--- src/rtl/imem_loader.sv ---
// rtl/imem_loader.sv - byte-stream program image loader into 32-bit instruction memory
// Parses a 2-byte word count, then packs little-endian bytes into words and writes them.
module imem_loader #(
    parameter int ADDR_WIDTH = 8
) (
    input  logic        Clk,
    input  logic        Reset,
    input  logic [7:0]  ByteIn,
    input  logic        ByteValid,
    output logic        ByteReady,
    input  logic        Restart,
    output logic        MemWrite,
    output logic [31:0] MemAddress,
    output logic [31:0] MemWriteData,
    output logic        CpuHold,
    output logic        Done,
    output logic        Error,
    output logic [15:0] WordsLoaded
);

    typedef enum logic [2:0] {
        S_LEN0,
        S_LEN1,
        S_DATA,
        S_WRITE,
        S_DONE,
        S_ERR
    } state_t;

    // 17 bits so a count of 65535 still compares correctly against 2**16.
    localparam logic [16:0] CAPACITY = 17'd1 << ADDR_WIDTH;

    state_t      state;
    state_t      state_next;
    logic [15:0] count;
    logic [1:0]  byte_idx;
    logic [23:0] word_buf;
    logic        xfer;
    logic [15:0] len_full;

    assign xfer     = ByteValid & ByteReady;
    assign len_full = {ByteIn, count[7:0]};

    always_ff @(posedge Clk or negedge Reset) begin
        if (!Reset) begin
            state <= S_LEN0;
        end else begin
            state <= state_next;
        end
    end

    always_comb begin
        state_next = state;
        ByteReady  = 1'b0;
        MemWrite   = 1'b0;
        CpuHold    = 1'b1;
        Done       = 1'b0;
        Error      = 1'b0;
        case (state)
            S_LEN0: begin
                ByteReady = 1'b1;
                if (xfer) state_next = S_LEN1;
            end
            S_LEN1: begin
                ByteReady = 1'b1;
                if (xfer) begin
                    if (len_full == 16'd0)                  state_next = S_DONE;
                    else if ({1'b0, len_full} > CAPACITY)   state_next = S_ERR;
                    else                                    state_next = S_DATA;
                end
            end
            S_DATA: begin
                ByteReady = 1'b1;
                if (xfer && byte_idx == 2'd3) state_next = S_WRITE;
            end
            S_WRITE: begin
                MemWrite = 1'b1;
                if (WordsLoaded + 16'd1 == count) state_next = S_DONE;
                else                              state_next = S_DATA;
            end
            S_DONE: begin
                Done    = 1'b1;
                CpuHold = 1'b0;
                if (Restart) state_next = S_LEN0;
            end
            S_ERR: begin
                Error = 1'b1;
                if (Restart) state_next = S_LEN0;
            end
            default: state_next = S_LEN0;
        endcase
    end

    // Address and data are latched with the 4th byte so they are valid during
    // WRITE and keep the last written values afterwards.
    always_ff @(posedge Clk or negedge Reset) begin
        if (!Reset) begin
            count        <= 16'd0;
            byte_idx     <= 2'd0;
            word_buf     <= 24'd0;
            MemAddress   <= 32'd0;
            MemWriteData <= 32'd0;
            WordsLoaded  <= 16'd0;
        end else begin
            case (state)
                S_LEN0: if (xfer) count[7:0] <= ByteIn;
                S_LEN1: if (xfer) count[15:8] <= ByteIn;
                S_DATA: begin
                    if (xfer) begin
                        byte_idx <= byte_idx + 2'd1;
                        case (byte_idx)
                            2'd0: word_buf[7:0]   <= ByteIn;
                            2'd1: word_buf[15:8]  <= ByteIn;
                            2'd2: word_buf[23:16] <= ByteIn;
                            default: begin
                                MemAddress   <= {{(30 - ADDR_WIDTH){1'b0}},
                                                 WordsLoaded[ADDR_WIDTH-1:0], 2'b00};
                                MemWriteData <= {ByteIn, word_buf};
                            end
                        endcase
                    end
                end
                S_WRITE: WordsLoaded <= WordsLoaded + 16'd1;
                S_DONE, S_ERR: begin
                    if (Restart) begin
                        WordsLoaded <= 16'd0;
                        count       <= 16'd0;
                        byte_idx    <= 2'd0;
                    end
                end
                default: ;
            endcase
        end
    end

endmodule
--- config.mk ---
export PLATFORM = ihp-sg13g2
export DESIGN_NAME = imem_loader
export DESIGN_NICKNAME = d
export VERILOG_FILES = /design/src/rtl/imem_loader.sv
export SDC_FILE = /design/constraint.sdc
export NUM_CORES = 1
export LEC_CHECK = 0
export ABC_AREA = 1
export ABC_CLOCK_PERIOD_IN_PS = 2300
export BUFFER_PORTS_ARGS = -buffer_cell sg13g2_buf_2
export CAP_MARGIN = 20
export CORE_MARGIN = 17
export CORE_UTILIZATION = 25
export CTS_BUF_LIST = sg13g2_buf_8
export CTS_CLUSTER_DIAMETER = 80
export CTS_CLUSTER_SIZE = 4
export DETAILED_ROUTE_END_ITERATION = 12
export GPL_TIMING_DRIVEN = 0
export SLEW_MARGIN = 10
export SYNTH_ARGS = -nofsm -noshare
export SYNTH_HDL_FRONTEND = slang
export SYNTH_SLANG_ARGS = --single-unit
export TNS_END_PERCENT = 30
--- constraint.sdc ---
create_clock -name Clk -period 2.3 [get_ports Clk]
set_clock_uncertainty 0.1 [all_clocks]
set_input_delay 0.69 -clock Clk [delete_from_list [all_inputs] [get_ports Clk]]
set_output_delay 0.69 -clock Clk [all_outputs]
set_load 0.02 [all_outputs]
==> results of run 1 <==
==> routing by layer <==
| metal | global-route usage (%) | vias up | routed length [um] |
|---|---|---|---|
| Metal1 | - | 1961 | - |
| Metal2 | 11.86 | 1640 | 9173 |
| Metal3 | 8.525 | 34 | 8247 |
| Metal4 | 0 | 4 | 243 |
| Metal5 | 0 | - | 12 |
==> timing repair <==
item / 4_1_cts / 5_1_grt
setup buffers: 0 / 0
setup endpoints to repair: 0 / 2
endpoints found under the hold margin: 0 / 0
gates resized for setup: 0 / 2
==> flip-flops by register name, summed over array words and instances (netlist names) <==
register,cells
MemWriteData,32
word_buf,24
WordsLoaded,16
count,16
MemAddress,8
state,3
byte_idx,2
==> tightest hold or removal path, cell delays in order, from the launching register on <==
cell,delay [ns]
sg13g2_dfrbpq_1,0.17
sg13g2_nand2_1,0.04
sg13g2_o21ai_1,0.04
==> kinds of logic after synthesis <==
group	count (synthesis)	share of synthesized area, %
simple gates	174	16.91
flops	101	58.66
buf+inv	95	7.227
compound gates	85	9.205
mux	24	5.162
xor+xnor	16	2.753
other cells	1	0.08604
==> synthesized netlist by cell type, types with 3 or more instances <==
| library cell | instances | share of area, % |
|---|---|---|
| sg13g2_nand2_1 | 106 | 9.1 |
| sg13g2_dfrbpq_1 | 101 | 59 |
| sg13g2_o21ai_1 | 76 | 8.2 |
| sg13g2_inv_1 | 53 | 3.4 |
| sg13g2_buf_1 | 41 | 3.5 |
| sg13g2_nand3_1 | 27 | 2.9 |
| sg13g2_mux2_1 | 24 | 5.2 |
| sg13g2_nor2_1 | 18 | 1.5 |
| sg13g2_xnor2_1 | 14 | 2.4 |
| sg13g2_nand4_1 | 8 | 1.0 |
| sg13g2_a21oi_1 | 6 | 0.65 |
| sg13g2_nor3_2 | 5 | 0.97 |
| sg13g2_a22oi_1 | 3 | 0.39 |
| sg13g2_nor4_1 | 3 | 0.39 |
==> metrics by stage <==
step	instance area [um^2]	power (uW)	std cells
2_1_floorplan	8602	4653	519
3_3_place_gp	9255	5252	591
3_5_place_dp	9502	5308	625
4_1_cts	9963	6304	653
5_1_grt	9968	6606	653
6_report	9968	6248	653
==> worst max-delay path by stage <==
stage | slack, ns | depth (start not counted) | end | start
detailed placement | 0.22 | 8 | MemWriteData[17]$_DFFE_PN0P_ | ByteValid
floorplan | 0.54 | 12 | state[2]$_DFFE_PN0P_ | WordsLoaded[0]$_DFFE_PN0P_
CTS | 0.09 | 9 | CpuHold | state[2]$_DFFE_PN0P_
global placement | -0.004 | 1 | MemWriteData[23]$_DFFE_PN0P_ | Reset
global route | 0.05 | 9 | CpuHold | state[2]$_DFFE_PN0P_
finish | 0.20 | 9 | CpuHold | state[2]$_DFFE_PN0P_
==> layout make-up <==
type                            count  share of cell area (%)
Inverter                           53                   2.894
Multi-Input combinational cell    299                   28.83
Clock buffer                       17                   4.023
Timing Repair Buffer              106                   9.046
Buffer                             42                   3.222
Clock inverter                     11                  0.6007
Sequential cell                   101                   49.64
Tie cell                           24                   1.747
==> power groups by stage <==
stage | combinational (uW) | sequential (uW) | clock, uW
4_1_cts | 1700 | 3600 | 1010
2_1_floorplan | 921 | 3730 | 0
6_report | 1670 | 3590 | 986
3_3_place_gp | 1630 | 3620 | 0
3_5_place_dp | 1680 | 3620 | 0
5_1_grt | 1890 | 3650 | 1070
==> qor_table.md, run 1 <==
| Group | Metric | Value |
|:---|:---|:---|
| status | Status | finished with violations |
| status | Violations in the final reports | fanout limit |
| power | Clk network pwr share | 15.8% |
| detailed routing | Length of the first detailed-routing pass in iterations | 4 |
| finish | Net total in the final layout | 656 |
| critical path | Critical path class | flip-flop to primary output |
| timing | Tightest hold margin | 0.1878 ns |
| timing | Post-route worst setup slack | 0.1951 ns |
| detailed routing | Initial detailed-routing violation count | 98 |
| critical path | Data arrival time of the critical path | 1.31 ns |
| floorplanning | Site row count | 48 |
| finish | Most used cells in the layout excluding fill and tap cells | sg13g2_nand2_1, sg13g2_dfrbpq_1, sg13g2_o21ai_1, sg13g2_buf_1, sg13g2_buf_2 |
| floorplanning | Vertical extent of the die | 217.7 um |
| detailed routing | Detailed Route WL | 17.68 mm |
| finish | Share of cells above drive strength 1 | 15.47% |
| detailed routing | Residual DRC count | 0 |
| power | Power density relative to cell area | 626.8 nW/um^2 |
| grt | Number of antenna violations at the first check in global routing | 0 |
| synthesis | Number of distinct library cells after synthesis | 22 |
| critical path | Crit path cell chain | inv_1 > nor2_1 > inv_1 > buf_2 > buf_1 > buf_1 > nor2_2 > inv_1 > buf_2 |
| placement | PortBufs | 72 |
| floorplanning | Tapcell Cnt | 0 |
| timing | Final setup violating endpoints | 0 |
| power | Worst-case vdd ir drop | 8065 uV |
| synthesis | Synth Area per Inst | 17.01 um^2 |
| synthesis | Post-synthesis cell count | 496 |
| power | Comb pwr share | 26.8% |
| clock tree | Number of buffers inserted during clock tree synthesis | 17 |
| grt | Largest net degree at the start of global routing | 17 |
| critical path | Slowest cell on the critical path | sg13g2_dfrbpq_1 |
| timing | Final number of hold-violating endpoints | 0 |
| critical path | Capture point of the worst reg-to-reg path | state[2]$_DFFE_PN0P_ |
| placement | Worst slack, placed | 0.2190 ns |
| detailed routing | Routed WL per cell | 27.07 um |
| critical path | Cell type group with the largest total delay on the critical path | buffers and inverters |
| floorplanning | Initial core utilization | 25.35% |
| timing | Fin Setup TNS | 0 ns |
| critical path | Kind of capture point of the worst setup path | primary output |
| placement | Final weighted congestion in routability-driven placement | 0.5047 |
| worst hold path | Cell count of the worst hold path | 2 |
| timing | Setup repair after global routing missed its margin | false |
| finish | Area taken by multi-input logic gates | 2874 um^2 |
| power | Sequential fraction of design power | 57.5% |
| finish | Flip-flop and latch area | 4948 um^2 |
| clock tree | Skew-Pair Late Insertion Delay | 0.23 ns |
| timing | Tightest Pin Transition | 0.2506 ns |
| worst hold path | Class of the tightest hold or removal check | flip-flop to flip-flop |
| critical path | Most frequent CP cell | sg13g2_inv_1 |
| synthesis | Sequential fraction of the synthesis area | 58.66% |
| clock tree | CTS tree | done |
| job | Max-cap violations | 0 |
| finish | Commonest non-fill, non-tap cell in the layout | sg13g2_nand2_1 |
| power | Switching pwr | 1730 uW |
| placement | Detailed placer's ending HPWL | 14.22 mm |
| floorplanning | Floorplan Core Area | 33270 um^2 |
| critical path | Beginning of the worst register-to-register path | WordsLoaded[1]$_DFFE_PN0P_ |
| floorplanning | Width of the die | 217.7 um |
| grt | Aggregate global routing overflow | 0 |
| clock tree | Worst-case clock buffer depth | 2 |
| detailed routing | Number of vias in the routed layout | 3639 |
| floorplanning | Number of placed I/O pins | 97 |
| clock tree | Clock root cell | sg13g2_buf_8 |
| clock tree | Clock Sinks | 101 |
| grt | Number of global-route vias before repair | 3839 |
| power | Net switching fraction of the power | 27.69% |
| worst hold path | Min-delay src | MemAddress[4]$_DFFE_PN0P_ |
| grt | First-pass GRT wire length | 26.55 mm |
| power | Internal power | 4517 uW |
| timing | Worst-case headroom to the max-slew limit | 90.01% |
| timing | Achievable frequency | 475.1 MHz |
| clock tree | Number of H-tree levels | 4 |
| synthesis | Number of warnings reported in the yosys synthesis log | 1 |
| critical path | Required time worst endpoint | 1.51 ns |
| critical path | Slack of the worst reg-to-reg path | 0.33 ns |
| critical path | Depth of the most critical reg-to-reg path | 12 |
| finish | Synth-to-Final Area Change | 18.18% |
| detailed routing | Average via count per standard cell | 5.573 |
| grt | Combined global-route utilization of all metal layers | 5.011% |
| timing | Fin crit period | 2.105 ns |
| finish | Core occupancy in the finished layout | 29.96% |
| timing | Final slew viol count | 0 |
| floorplanning | Die area | 47390 um^2 |
| synthesis | Total of flip-flops plus latches after synthesis | 101 |
| timing | Share of the clock period used by the worst path | 91.52% |
| finish | Number of filler instances in the final layout | 2241 |
| power | Leak Pwr | 1.493 uW |
| critical path | Highest net fanout along the worst path | 8 |
| critical path | Startpoint kind of the worst setup timing path | flip-flop |
| critical path | Crit path buffers/inverters | 7 |
| detailed routing | Count of nets left with antenna violations after detail routing | 0 |
| clock tree | Hold bufs inserted after CTS | 0 |
| worst hold path | Hold endpoint | MemAddress[4]$_DFFE_PN0P_ |
| finish | Diode insertion count for antenna repair | 0 |
| critical path | Maximum single-stage delay on the critical path | 0.21 ns |
| clock tree | Clock transition time at the flip-flop clock pins of the worst setup and hold paths | 0.03 ns |
| synthesis | Post-synth top flop | sg13g2_dfrbpq_1 |
| timing | Pins over their fanout limit | 1 |
| synthesis | Post-Synthesis Cell Area | 8435 um^2 |
No activity file was read; power rests on OpenSTA's default activity.
==> inputs of run 2 (changes only) <==
GPL_TIMING_DRIVEN = 1   (was 0)
==> qor_table.md, run 2 (synthesized netlist as in run 1, its figures left out) <==
| Group | Metric | Value |
|:---|:---|:---|
| power | Worst-case vdd ir drop | 7872 uV |
| floorplanning | Tapcell Cnt | 0 |
| finish | Share of cells above drive strength 1 | 16.27% |
| clock tree | Clock transition time at the flip-flop clock pins of the worst setup and hold paths | 0.03 ns |
| floorplanning | Number of placed I/O pins | 97 |
| critical path | Depth of the most critical reg-to-reg path | 13 |
| critical path | Highest net fanout along the worst path | 7 |
| timing | Final slew viol count | 0 |
| detailed routing | Initial detailed-routing violation count | 163 |
| critical path | Data arrival time of the critical path | 1.96 ns |
| critical path | Slack of the worst reg-to-reg path | 0.36 ns |
| clock tree | Post-CTS setup-driven buffer insertion count | 0 |
| placement | Detailed placer's ending HPWL | 13.30 mm |
| timing | Pins over their fanout limit | 1 |
| detailed routing | Count of nets left with antenna violations after detail routing | 0 |
| floorplanning | Site row count | 48 |
| worst hold path | Cell count of the worst hold path | 2 |
| finish | Diode insertion count for antenna repair | 0 |
| timing | Achievable frequency | 514.4 MHz |
| placement | PortBufs | 72 |
| timing | Setup repair after global routing missed its margin | false |
| critical path | Required time worst endpoint | 2.31 ns |
| detailed routing | Average via count per standard cell | 5.545 |
| timing | Fin crit period | 1.944 ns |
| floorplanning | Initial core utilization | 25.35% |
| power | Leak Pwr | 1.503 uW |
| clock tree | Number of buffers inserted during clock tree synthesis | 17 |
| timing | Fin Setup TNS | 0 ns |
| clock tree | CTS tree | done |
| clock tree | Clock root cell | sg13g2_buf_8 |
| power | Switching pwr | 1722 uW |
| detailed routing | Length of the first detailed-routing pass in iterations | 4 |
| detailed routing | Routed WL per cell | 26.56 um |
| detailed routing | Residual DRC count | 0 |
| critical path | Critical path class | flip-flop to flip-flop |
| worst hold path | Hold endpoint | MemAddress[6]$_DFFE_PN0P_ |
| critical path | Kind of capture point of the worst setup path | flip-flop |
| clock tree | CTS resizes | 0 |
| detailed routing | Metal2 Wirelength | 8.760 mm |
| worst hold path | Min-delay src | MemAddress[6]$_DFFE_PN0P_ |
| worst hold path | Class of the tightest hold or removal check | flip-flop to flip-flop |
| timing | Worst-case headroom to the max-slew limit | 85.17% |
| finish | Commonest non-fill, non-tap cell in the layout | sg13g2_nand2_1 |
| power | Clk network pwr share | 16.0% |
| detailed routing | Total Metal3 wirelength after detailed routing | 7.848 mm |
| power | Sequential fraction of design power | 58.0% |
| finish | Max reg flops | 32 |
| grt | Largest net degree at the start of global routing | 17 |
| finish | Synth-to-Final Area Change | 15.77% |
| grt | Number of antenna violations at the first check in global routing | 0 |
| floorplanning | Floorplan Core Area | 33270 um^2 |
| job | Max-cap violations | 0 |
| timing | Tightest hold margin | 0.1878 ns |
| critical path | Beginning of the worst register-to-register path | WordsLoaded[1]$_DFFE_PN0P_ |
| timing | Share of the clock period used by the worst path | 84.52% |
| power | Power after layout | 6212 uW |
| finish | Core occupancy in the finished layout | 29.35% |
| detailed routing | Detailed Route WL | 16.65 mm |
| grt | Aggregate global routing overflow | 0 |
| clock tree | Worst-case clock buffer depth | 2 |
| critical path | Startpoint kind of the worst setup timing path | flip-flop |
| grt | First-pass GRT wire length | 25.57 mm |
| clock tree | Hold bufs inserted after CTS | 0 |
| finish | Regs by FF count | MemWriteData (32), word_buf (24) |
| power | Net switching fraction of the power | 27.73% |
| detailed routing | Amount of wire on Metal4 after detailed routing | 43 um |
| finish | Most used cells in the layout excluding fill and tap cells | sg13g2_nand2_1, sg13g2_dfrbpq_1, sg13g2_o21ai_1, sg13g2_buf_2, sg13g2_inv_1 |
| floorplanning | Width of the die | 217.7 um |
| floorplanning | Die area | 47390 um^2 |
| clock tree | Skew-Pair Late Insertion Delay | 0.23 ns |
| status | Violations in the final reports | fanout limit |
| grt | Combined global-route utilization of all metal layers | 4.801% |
| placement | Standard cell area after detailed placement | 9304 um^2 |
| grt | Number of global-route vias before repair | 3733 |
| finish | Net total in the final layout | 630 |
| timing | Final number of hold-violating endpoints | 0 |
| clock tree | Number of H-tree levels | 4 |
| finish | Cell area after layout | 9765 um^2 |
| finish | Register with the highest flop count | MemWriteData |
| placement | Final weighted congestion in routability-driven placement | 0.5036 |
| critical path | Capture point of the worst reg-to-reg path | state[1]$_DFFE_PN0P_ |
| detailed routing | Number of vias in the routed layout | 3477 |
| power | Comb pwr share | 26.0% |
| status | Status | finished with violations |
| clock tree | Clock Sinks | 101 |
| timing | Tightest Pin Transition | 0.3718 ns |
| floorplanning | Vertical extent of the die | 217.7 um |
| power | Power density relative to cell area | 636.2 nW/um^2 |
| timing | Final setup violating endpoints | 0 |
| power | Internal power | 4488 uW |
run 2: changes by cell type in the layout (fill, tap and decap cells not counted):
| cell | before | now |
|---|---|---|
| sg13g2_buf_8 | 18 | 17 |
| sg13g2_buf_1 | 74 | 46 |
| sg13g2_buf_2 | 73 | 76 |
| sg13g2_nor2_1 | 17 | 18 |
| sg13g2_nor2_2 | 3 | 2 |
run 2: critical path: stages, from the launching register on:
cell and delay, ns:
sg13g2_dfrbpq_1 0.26, sg13g2_nand2_2 0.10, sg13g2_nor3_2 0.11, sg13g2_nand4_1 0.23, sg13g2_nor3_2 0.15, sg13g2_nand4_1 0.21
sg13g2_nor3_2 0.17, sg13g2_nand3_1 0.13, sg13g2_nand2_1 0.08, sg13g2_nand2_1 0.05, sg13g2_nand2_1 0.05, sg13g2_nand3_1 0.08
sg13g2_nand2_1 0.05, sg13g2_a21oi_1 0.06
run 2: layout make-up:
cell class,instances,area (um^2)
repair buffers,122,1023
tie cells,24,174.2
fillers,2257,23500
clock buffers,17,401.0
multi-input cells,299,2870
clock inverters,11,59.88
inverters,53,288.5
flip-flops and latches,101,4948
run 2: metal layers:
metal	GRT usage [%]	vias to the layer above	part of all wire (%)
Metal4	0	0	0.26
Metal2	11.53	1550	53
Metal5	0	-	0
Metal1	-	1914	-
Metal3	8.037	13	47
run 2: worst max-delay path by stage:
stage | from | end | slack [ns]
after floorplan | WordsLoaded[0]$_DFFE_PN0P_ | state[2]$_DFFE_PN0P_ | 0.54
after global placement | WordsLoaded[1]$_DFFE_PN0P_ | state[2]$_DFFE_PN0P_ | 0.41
after detailed placement | WordsLoaded[1]$_DFFE_PN0P_ | state[2]$_DFFE_PN0P_ | 0.33
after CTS | WordsLoaded[1]$_DFFE_PN0P_ | state[1]$_DFFE_PN0P_ | 0.34
after global routing | WordsLoaded[1]$_DFFE_PN0P_ | state[1]$_DFFE_PN0P_ | 0.14
final | WordsLoaded[1]$_DFFE_PN0P_ | state[1]$_DFFE_PN0P_ | 0.36
run 2: per-stage QoR:
stage | instances | setup slack, ns
after floorplan | 519 | 0.5387
after global placement | 599 | 0.4116
after detailed placement | 599 | 0.3323
after CTS | 627 | 0.3449
after global routing | 627 | 0.1383
final | 627 | 0.3560
run 2: power by group through the flow:
| stage | Combinational (uW) | Sequential, uW | Clock [uW] |
|---|---|---|---|
| after CTS | 1650 | 3620 | 1020 |
| after detailed placement | 1630 | 3640 | 0 |
| after floorplan | 921 | 3730 | 0 |
| after global routing | 1830 | 3670 | 1080 |
| final | 1610 | 3600 | 996 |
| after global placement | 1620 | 3630 | 0 |
==> inputs of run 3 (changes only) <==
ABC_CLOCK_PERIOD_IN_PS = 1600   (was 2300)
clock period = 1.6 ns   (was 2.3 ns; I/O delays follow)
==> qor_table.md, run 3 (synthesized netlist as in run 1, its figures left out) <==
| Group | Metric | Value |
|:---|:---|:---|
| timing | Final setup violating endpoints | 4 |
| timing | Tightest Pin Transition | 0.2889 ns |
| grt | Number of antenna violations at the first check in global routing | 0 |
| worst hold path | Cell count of the worst hold path | 2 |
| clock tree | Number of buffers inserted during clock tree synthesis | 17 |
| detailed routing | Length of the first detailed-routing pass in iterations | 4 |
| floorplanning | Floorplan Core Area | 33270 um^2 |
| floorplanning | Number of placed I/O pins | 97 |
| grt | Aggregate global routing overflow | 0 |
| worst hold path | Class of the tightest hold or removal check | flip-flop to flip-flop |
| timing | Achievable frequency | 562.3 MHz |
| timing | Post-route worst setup slack | -0.1785 ns |
| finish | Diode insertion count for antenna repair | 0 |
| critical path | Highest net fanout along the worst path | 4 |
| floorplanning | Site row count | 48 |
| detailed routing | Number of vias in the routed layout | 3716 |
| detailed routing | Residual DRC count | 0 |
| power | Power after layout | 9195 uW |
| clock tree | Worst-case clock buffer depth | 2 |
| critical path | Data arrival time of the critical path | 1.79 ns |
| finish | Max reg flops | 32 |
| finish | Most used cells in the layout excluding fill and tap cells | sg13g2_nand2_1, sg13g2_dfrbpq_1, sg13g2_buf_1, sg13g2_buf_2, sg13g2_o21ai_1 |
| floorplanning | Die area | 47390 um^2 |
| power | Worst-case vdd ir drop | 15990 uV |
| finish | Commonest non-fill, non-tap cell in the layout | sg13g2_nand2_1 |
| clock tree | Skew-Pair Late Insertion Delay | 0.23 ns |
| clock tree | Clock transition time at the flip-flop clock pins of the worst setup and hold paths | 0.03 ns |
| critical path | Startpoint kind of the worst setup timing path | flip-flop |
| clock tree | Clock Sinks | 101 |
| critical path | Depth of the most critical reg-to-reg path | 18 |
| finish | Register with the highest flop count | MemWriteData |
| timing | Setup repair after global routing missed its margin | true |
| grt | First-pass GRT wire length | 26.34 mm |
| clock tree | Hold bufs inserted after CTS | 0 |
| grt | Combined global-route utilization of all metal layers | 4.986% |
| status | Status | finished with violations |
| finish | Regs by FF count | MemWriteData (32), word_buf (24) |
| detailed routing | Detailed Route WL | 17.43 mm |
| timing | Share of the clock period used by the worst path | 111.2% |
| floorplanning | Initial core utilization | 25.35% |
| floorplanning | Width of the die | 217.7 um |
| floorplanning | Vertical extent of the die | 217.7 um |
| status | Violations in the final reports | fanout limit, setup timing |
| detailed routing | Count of nets left with antenna violations after detail routing | 0 |
| power | Power density relative to cell area | 895.8 nW/um^2 |
| timing | Worst-case headroom to the max-slew limit | 88.48% |
| critical path | Critical path class | flip-flop to flip-flop |
| placement | PortBufs | 72 |
| timing | Tightest hold margin | 0.1894 ns |
| timing | Fin crit period | 1.779 ns |
| clock tree | Clock root cell | sg13g2_buf_8 |
| placement | Detailed placer's ending HPWL | 13.79 mm |
| timing | Final slew viol count | 0 |
| clock tree | Number of H-tree levels | 4 |
| detailed routing | Initial detailed-routing violation count | 141 |
| detailed routing | Average via count per standard cell | 5.425 |
| grt | Largest net degree at the start of global routing | 17 |
| finish | Synth-to-Final Area Change | 21.68% |
| critical path | Required time worst endpoint | 1.61 ns |
| job | Max-cap violations | 0 |
| grt | Number of global-route vias before repair | 3906 |
| floorplanning | Tapcell Cnt | 0 |
| clock tree | CTS tree | done |
| finish | Net total in the final layout | 684 |
| critical path | Kind of capture point of the worst setup path | flip-flop |
| power | Leak Pwr | 1.483 uW |
| placement | Final weighted congestion in routability-driven placement | 0.5012 |
| detailed routing | Routed WL per cell | 25.45 um |
| timing | Final number of hold-violating endpoints | 0 |
| finish | Share of cells above drive strength 1 | 18.10% |
| timing | Pins over their fanout limit | 1 |
run 3: layer usage:
| layer | part of all wire (%) | global-route usage (%) | wire length, um |
|---|---|---|---|
| Metal4 | 1.0 | 0 | 182 |
| Metal3 | 47 | 8.418 | 8130 |
| Metal2 | 52 | 11.89 | 9119 |
| Metal5 | 0 | 0 | 0 |
run 3: worst max-delay path, cell delays in order, from the launching register on:
cell and delay (ns):
sg13g2_dfrbpq_2 0.20, sg13g2_nand3_1 0.12, sg13g2_nor3_2 0.11, sg13g2_buf_1 0.09, sg13g2_buf_1 0.06, sg13g2_nand2_1 0.06
sg13g2_nand2_1 0.04, sg13g2_nand2_1 0.08, sg13g2_xnor2_1 0.10, sg13g2_nor2_1 0.07, sg13g2_nand2_1 0.06, sg13g2_nor2_1 0.06
sg13g2_nand2_1 0.06, sg13g2_nor2_2 0.05, sg13g2_nand3_1 0.08, sg13g2_nor2b_2 0.09, sg13g2_nand3_1 0.10, sg13g2_nand2_1 0.06
sg13g2_a21oi_2 0.05
run 3: cell type report:
class | count | area [um^2]
Multi-Input combinational cell | 299 | 2887
Clock buffer | 17 | 401.0
Timing Repair Buffer | 176 | 1475
Sequential cell | 101 | 4953
Fill cell | 2221 | 23000
Inverter | 53 | 292.1
Clock inverter | 15 | 81.65
Tie cell | 24 | 174.2
run 3: path summary, 6_finish.rpt:
check                                      startpoint                          end  slack [ns]
max                        WordsLoaded[0]$_DFFE_PN0P_         state[1]$_DFFE_PN0P_       -0.18
min reg2reg                 MemAddress[4]$_DFFE_PN0P_    MemAddress[4]$_DFFE_PN0P_        0.19
min in group asynchronous                       Reset         state[0]$_DFFE_PN0P_        0.48
max in group asynchronous                       Reset  MemWriteData[0]$_DFFE_PN0P_        0.58
max reg2reg                WordsLoaded[0]$_DFFE_PN0P_         state[1]$_DFFE_PN0P_       -0.18
min                         MemAddress[4]$_DFFE_PN0P_    MemAddress[4]$_DFFE_PN0P_        0.19
run 3: power breakdown:
group | internal, uW | switching [uW]
sequential | 4770 | 393
clock | 803 | 639
combinational | 1050 | 1540
run 3: per-stage QoR:
stage               setup TNS [ns]  worst slack [ns]  area [um^2]  utilization [%]  std cells
global placement           -0.2151           -0.1077         9723            29.23        648
global route                -1.349           -0.3899        10260            30.85        685
detailed placement         -0.3377           -0.1614         9723            29.23        648
floorplan                  -0.2389           -0.1204         8606                -        519
CTS                        -0.4040           -0.1643        10210            30.69        680
finish                     -0.3996           -0.1785        10260            30.85        685
run 3: repair_timing:
item / 4_1_cts / 5_1_grt
setup endpoints to repair: 6 / 10
pin swaps: 0 / 5
cloned: 0 / 0
setup buffers: 0 / 5
resized for setup: 2 / 5
